[src/rtl/register_pkg.sv]
// Shared definitions for register_reader: FSM state encoding and index-width helper.
package register_pkg;

   typedef enum logic [1:0] {
      IDLE  = 2'd0,
      SHIFT = 2'd1,
      DONE  = 2'd2
   } state_t;

   // Width needed to hold an index in 0..bit_count inclusive.
   function automatic int idx_width(input int bit_count);
      return $clog2(bit_count + 1);
   endfunction

endpackage

[src/rtl/shift_counter.sv]
// Beat counter for register_reader: sync clear, enable-gated increment, terminal flag at LAST.
module shift_counter #(
   parameter int W    = 4,
   parameter int LAST = 7
) (
   input  logic         clk,
   input  logic         reset_n,
   input  logic         clr,
   input  logic         en,
   output logic [W-1:0] count,
   output logic         tc
);

   always_ff @(posedge clk or negedge reset_n) begin
      if (!reset_n)  count <= '0;
      else if (clr)  count <= '0;
      else if (en)   count <= count + 1'b1;
   end

   assign tc = (count == W'(LAST));

endmodule

[src/rtl/register_reader.sv]
// Snapshots a parallel register word and streams it LSB first with hold/done handshake.
// Optional trailing even-parity beat when REGISTER_READER_PARITY_EN is defined.
module register_reader
   import register_pkg::*;
#(
   parameter int BIT_COUNT = 8
) (
   input  logic                               clk,
   input  logic                               reset_n,
   input  logic [BIT_COUNT-1:0]               memory,
   input  logic                               read,
   input  logic                               hold,
   output logic                               read_ready,
   output logic                               serial_out,
   output logic                               bit_valid,
   output logic [idx_width(BIT_COUNT)-1:0]    bit_index,
   output logic                               done
);

   localparam int IW = idx_width(BIT_COUNT);
`ifdef REGISTER_READER_PARITY_EN
   localparam int PAR = 1;
`else
   localparam int PAR = 0;
`endif
   localparam int SW   = BIT_COUNT + PAR;
   localparam int LAST = BIT_COUNT - 1 + PAR;

   state_t          state, state_nxt;
   logic [SW-1:0]   shadow, cap_word;
   logic [IW-1:0]   count;
   logic            tc, accept, adv;

   assign accept = (state == IDLE) && read;
   assign adv    = (state == SHIFT) && !hold;

   // Parity rides in the top shadow bit so it falls out after the data bits.
`ifdef REGISTER_READER_PARITY_EN
   assign cap_word = {^memory, memory};
`else
   assign cap_word = memory;
`endif

   shift_counter #(.W(IW), .LAST(LAST)) u_cnt (
      .clk     (clk),
      .reset_n (reset_n),
      .clr     (accept),
      .en      (adv),
      .count   (count),
      .tc      (tc)
   );

   always_ff @(posedge clk or negedge reset_n) begin
      if (!reset_n)    shadow <= '0;
      else if (accept) shadow <= cap_word;
      else if (adv)    shadow <= shadow >> 1;
   end

   always_ff @(posedge clk or negedge reset_n) begin
      if (!reset_n) state <= IDLE;
      else          state <= state_nxt;
   end

   always_comb begin
      state_nxt  = state;
      read_ready = 1'b0;
      serial_out = 1'b0;
      bit_valid  = 1'b0;
      bit_index  = '0;
      done       = 1'b0;
      case (state)
         IDLE: begin
            read_ready = 1'b1;
            if (read) state_nxt = SHIFT;
         end
         SHIFT: begin
            serial_out = shadow[0];
            bit_valid  = 1'b1;
            bit_index  = count;
            if (adv && tc) state_nxt = DONE;
         end
         DONE: begin
            done      = 1'b1;
            state_nxt = IDLE;
         end
         default: state_nxt = IDLE;
      endcase
   end

endmodule

[config.mk]
export PLATFORM = asap7
export DESIGN_NAME = register_reader
export DESIGN_NICKNAME = d
export VERILOG_FILES = /design/src/rtl/register_pkg.sv /design/src/rtl/shift_counter.sv /design/src/rtl/register_reader.sv
export SDC_FILE = /design/constraint.sdc
export NUM_CORES = 1
export LEC_CHECK = 0
export ABC_AREA = 1
export ABC_CLOCK_PERIOD_IN_PS = 150
export BUFFER_PORTS_ARGS = -buffer_cell BUFx2_ASAP7_75t_R
export CAP_MARGIN = 20
export CELL_PAD_IN_SITES_DETAIL_PLACEMENT = 1
export CELL_PAD_IN_SITES_GLOBAL_PLACEMENT = 1
export CORE_MARGIN = 1.5
export CORE_UTILIZATION = 40
export CORNER = BC
export CTS_BUF_LIST = BUFx8_ASAP7_75t_R BUFx16f_ASAP7_75t_R
export DETAILED_ROUTE_END_ITERATION = 16
export GPL_ROUTABILITY_DRIVEN = 0
export PLACE_DENSITY_LB_ADDON = 0.25
export SLEW_MARGIN = 20
export SYNTH_ARGS = -nofsm -noshare
export SYNTH_HDL_FRONTEND = slang
export SYNTH_HIERARCHICAL = 1
export SYNTH_MINIMUM_KEEP_SIZE = 0
export SYNTH_SLANG_ARGS = --single-unit
[constraint.sdc]
# times in ps, capacitances in fF
create_clock -name clk -period 150 [get_ports clk]
set_input_delay 0 -clock clk [delete_from_list [all_inputs] [get_ports clk]]
set_output_delay 0 -clock clk [all_outputs]
set_load 5 [all_outputs]
# --- Word-level counts from Yosys, hierarchy flattened ---
# Index checks and enable logic that the tools add are counted.
classes:
  bitwise_logic: 0
  n_eq_ne: 5
  magnitude_cmp: 0
  n_mux: 12
  div_mod_pow: 0
  shifts: 0
  n_mul: 0
  n_reduce_logical: 7
  add_sub_neg: 1
ops:
  columns: ["cell", "count"]
  rows:
  - ["$mux 8", 2]
  - ["$mux 4", 3]
  - ["$add 4x1->4 const B", 1]
  - ["$eq 4x3->1 const B", 1]
  - ["$mux 1", 4]
  - ["$mux 2", 2]
  - ["$pmux 2 s2", 1]
  - ["$logic_and 1x1->1", 3]
  - ["$eq 2x1->1 const B", 1]
  - ["$eq 2x2->1 const B", 1]
  - ["$logic_not 2->1", 1]
  - ["$ne 2x1->1 const B", 1]
  - ["$ne 2x2->1 const B", 1]
  - ["$reduce_and 2->1", 1]
  - ["$reduce_bool 2->1", 1]
  - ["$logic_not 1->1", 1]
totals:
  rom_bits: 0
  register_bits: 14
  inputBits: 12
  mem_bits_rw: 0
  out_inout_bits: 8
  word_cells: 28
  mem_count: 0
  latch_bits: 0

# --- Depth between registers and ports, before layout ---
logic_depth:
  ltp_word: 5
  mapped_depth: 6
  mapped_depth_nobuf: 6

# --- Hierarchy ---
# Netlist, hierarchy kept.
by_module_without_submodules:
  columns: ["mod", "cells_each", "area_per_inst_um2", "seq_area_each_um2", "n_inst"]
  rows:
  - ["register_reader", 71, 10.425, 3.791, 1]
  - ["shift_counter", 25, 3.485, 1.516, 1]

# --- Worst setup path after synthesis ---
# OpenSTA, ideal clock, no wires.
synth_timing:
  kind: "flip-flop to flip-flop"
  start: "reg state[0]"
  end: "reg u_cnt.count[2]"
  stages_incl_launch_ff: 7
  path_buffers: 0
  setup_ps: 6.0
  arrival_time_ps: 165.9
  slack_ps: -21.9
  path_cell_list: "DFFASRHQNx1 > INVx5 > NAND2x2 > NOR2x2 > NAND2x2 > OA21x2 > NOR2x2"
synth_between:
  elab_chain_cells: 3
  elab_cells_between_ends: 6
  classes_between: "1 x eq/ne; 1 x mux; 4 x reduce/logical"
synth_lines:
  columns: ["element", "line", "source"]
  rows:
  - ["start, declared", "register_reader.sv:29", "state_t state, state_nxt;"]
  - ["start signal, assigned", "register_reader.sv:61", "else state <= state_nxt;"]
  - ["$eq 2x1->1", "register_reader.sv:35", "assign adv = (state == SHIFT) && !hold;"]
  - ["$logic_and 1x1->1", "register_reader.sv:35", null]
  - ["net adv", "register_reader.sv:32", "logic tc, accept, adv;"]
  - ["$reduce_bool 2->1 (no line)", null, null]
  - ["end signal, assigned", "shift_counter.sv:17", "else if (en) count <= count + 1'b1;"]
  - ["end, declared", "shift_counter.sv:10", "output logic [W-1:0] count,"]
# The timed path passes the listed nets, and every way through them passes these cells.
# A chain may end at the register's enable or synchronous reset.

# --- Final worst setup path ---
# Same ends and word-level chain as after synthesis.

==> flow_metrics.py <==
metrics = {
    "finish": {
        "multi_input_comb_area_um2": 7.12,
        "register_area_um2": 5.31,
        "fin_cells": 203,
        "diodes": 0,
        "design_area_um2": 20.3,
        "drive_gt1_share_pct": 43.5,
        "layout_commonest_cell": "BUFx2",
        "layout_common_cells": "33 x BUFx2, 14 x INVx1, 14 x DFFASRHQNx1, 14 x TIEHIx1, 12 x NOR2x1",
        "num-nets-final": 174,
        "area_growth_pct": 46.0,
        "n_fill_cell": 262,
        "fin_util_pct": 61.4,
    },
    "floorplan": {
        "rows": 21,
        "ios": 20,
        "die-area_um2": 79.1,
        "initial_core_util_pct": 42.1,
        "die_h_um": 8.90,
        "die_x_um": 8.90,
        "core-area_um2": 33.1,
    },
    "power_and_ir_drop": {
        "leakagePower_nw": 11.2,
        "finalPower_mw": 1.06,
        "power_frac_seq_pct": 24.9,
        "ir_worst_vdd_mv": 25.6,
        "p_clk_share_pct": 16.2,
        "switchingPower_uw": 449,
        "powerDensity_nw_per_um2": 52200,
        "switching_share_pct": 42.4,
        "p_int_uw": 611,
        "pwr-share-comb_pct": 58.9,
    },
    "logic_synthesis": {
        "syn_avg_cell_area_um2": 0.145,
        "synthCells": 96,
        "synth.distinct_cells": 21,
        "ys.flop_type": "DFFASRHQNx1",
        "yosysTopAreaCell": "DFFASRHQNx1",
        "async_flop_share_pct": 100,
        "ys_ff_latch": 14,
        "ys_seq_area_share_pct": 38.2,
        "ys_warn_count": 33,
        "synth_area_um2": 13.9,
        "synth_top_area_share_pct": 38.2,
        "synth_area_leaders": "DFFASRHQNx1 38%, NAND3x1 9.2%, OAI21x1 9.2%",
    },
    "timing": {
        "slew_headroom_pct": 84.3,
        "rsz0062_at_grt": "true",
        "tightestPinTransition_ps": 50.1,
        "finalHoldViolCount": 0,
        "period_needed_ps": 149,
        "worst_hold_slack_ps": 3.78,
        "setup_tns_ps": 0,
        "setup_viol": 0,
        "post-route-period-util_pct": 99.4,
        "fmax_mhz": 6710,
        "worst_slack_ps": 0.871,
        "finalClockSkew_ps": 0.986,
        "maxSlewViolCount": 0,
    },
    "global_route": {
        "grt_pass1_vias": 1106,
        "grt_usage_pct": 4.92,
        "overflow": 0,
        "grt_max_degree": 15,
        "grt_pass1_wl_um": 487,
    },
    "status": {
        "status": "completed",
    },
    "detailed_routing": {
        "vias": 1035,
        "route.detailed.drc": 0,
        "viasPerCell": 5.10,
        "first_iter_violations": 10,
        "wl_m3_um": 149,
        "wl_m2_um": 104,
        "wl_per_cell_um": 1.39,
        "m4WireLength_um": 18,
        "drt-total-wl_um": 282,
        "dr.pass1.iters": 5,
        "antenna_left": 0,
    },
    "cts": {
        "root_buffer": "BUFx8",
        "cts.htree.levels": 1,
        "cts_tree": "built",
        "cts_buffers": 3,
        "clkTransAtPathRegs_ps": 10,
        "cts_buffer_depth": 2,
        "cts_sinks": 14,
        "clk_latency_ps": 33,
    },
    "hold_path": {
        "min_to": "shadow[7]",
        "hold_start": "memory[7]",
        "hold_path_class": "in2reg",
        "hold_depth": 5,
    },
    "critical_path": {
        "rr_worst_depth": 7,
        "startpoint": "state[0]",
        "cp_slowest_stage_delay_ps": 43,
        "timing.rr.start": "state[0]",
        "path_max_fanout": 6,
        "r2r_end": "u_cnt/count[2]",
        "worstSetupStartpointType": "flop",
        "crit_type": "reg2reg",
        "slowest_stage": "DFFASRHQNx1",
        "reg2reg_slack_ps": 0.9,
        "cp_data_arrival_time_ps": 169,
        "crit_chain": "BUFx6f > INVx6 > NAND2x2 > NOR2x2 > NAND2x2 > OAI21x1 > NOR2x2",
        "required_ps": 170,
        "crit_path_end_kind": "flop",
    },
    "placement": {
        "dpl_cell_area_um2": 17.6,
        "placed_cells": 177,
        "pre_cts_slack_ps": 3.61,
        "dp_hpwl_um": 215,
        "port_buffers": 19,
    },
    "job": {
        "cap_violations": 0,
    },
}
-- routing by layer --
metal,share of wire (%),up-vias,GRT usage [%]
M4,6.4,11,1.73
M7,0,-,0
M6,0,0,0
M2,37,556,9.47
M5,3.5,0,2.10
M3,53,51,10.6
M1,-,417,-
-- flip-flops by register name, indices dropped and copies added (netlist names) --
name,count
shadow,8
state,2
u_cnt/count,4
-- worst max-delay path: cells and delay by family, from the launching register on --
family	cells	cell delay, ps
compound gates	1	12
buf+inv	2	23
flops	1	43
simple gates	4	55
-- power groups by stage --
stage               combinational, mW  clock [mW]  sequential [mW]
floorplan                       0.443           0            0.278
global placement                0.567           0            0.266
detailed placement              0.576           0            0.268
CTS                             0.614       0.173            0.265
global route                    0.653       0.177            0.267
finish                          0.624       0.172            0.264
-- final cells by class --
class	count	share of cell area, %
repair buffers	52	22.0
inverters	17	4.31
tie cells	14	3.02
well taps	42	6.03
flip-flops and latches	14	26.1
clock buffers	4	3.45
multi-input cells	60	35.0
-- worst max path at each step --
stage | slack, ps | cells past startpoint | to
2_1_floorplan | -22 | 5 | u_cnt/count[0]
3_3_place_gp | 7 | 7 | shadow[5]
3_5_place_dp | 4 | 7 | shadow[5]
4_1_cts | 0.0008 | 5 | bit_index[2]
5_1_grt | -3 | 5 | bit_index[2]
6_report | 0.9 | 7 | u_cnt/count[2]
-- Yosys cell counts (2+ instances only) --
cell / instances
AND2x2: 2
AND3x1: 6
AOI21x1: 9
BUFx6f: 2
DFFASRHQNx1: 14
INVx1: 14
NAND2x1: 3
NAND2x2: 2
NAND3x1: 8
NAND3x2: 2
NOR2x1: 12
NOR2x2: 2
OAI21x1: 11
TIEHIx1: 2
-- kinds of logic (layout without fill, tap and decap cells) --
kind of cell    after synthesis  count (layout)  synth area share, %
simple gates                 38              38                 32.9
compound gates               22              22                 18.1
other cells                   2              14                0.629
buf+inv                      20              73                 10.2
flops                        14              14                 38.2
-- what timing repair did --
item / in CTS / in global routing
endpoints found under the hold margin: 23 / 0
endpoints found under the setup margin: 6 / 15
pin swaps: 0 / 4
cloned: 0 / 0
hold buffers: 20 / 0
resized for setup: 9 / 5
setup buffers: 2 / 1
Note: power is estimated with default switching activity, not from simulation.
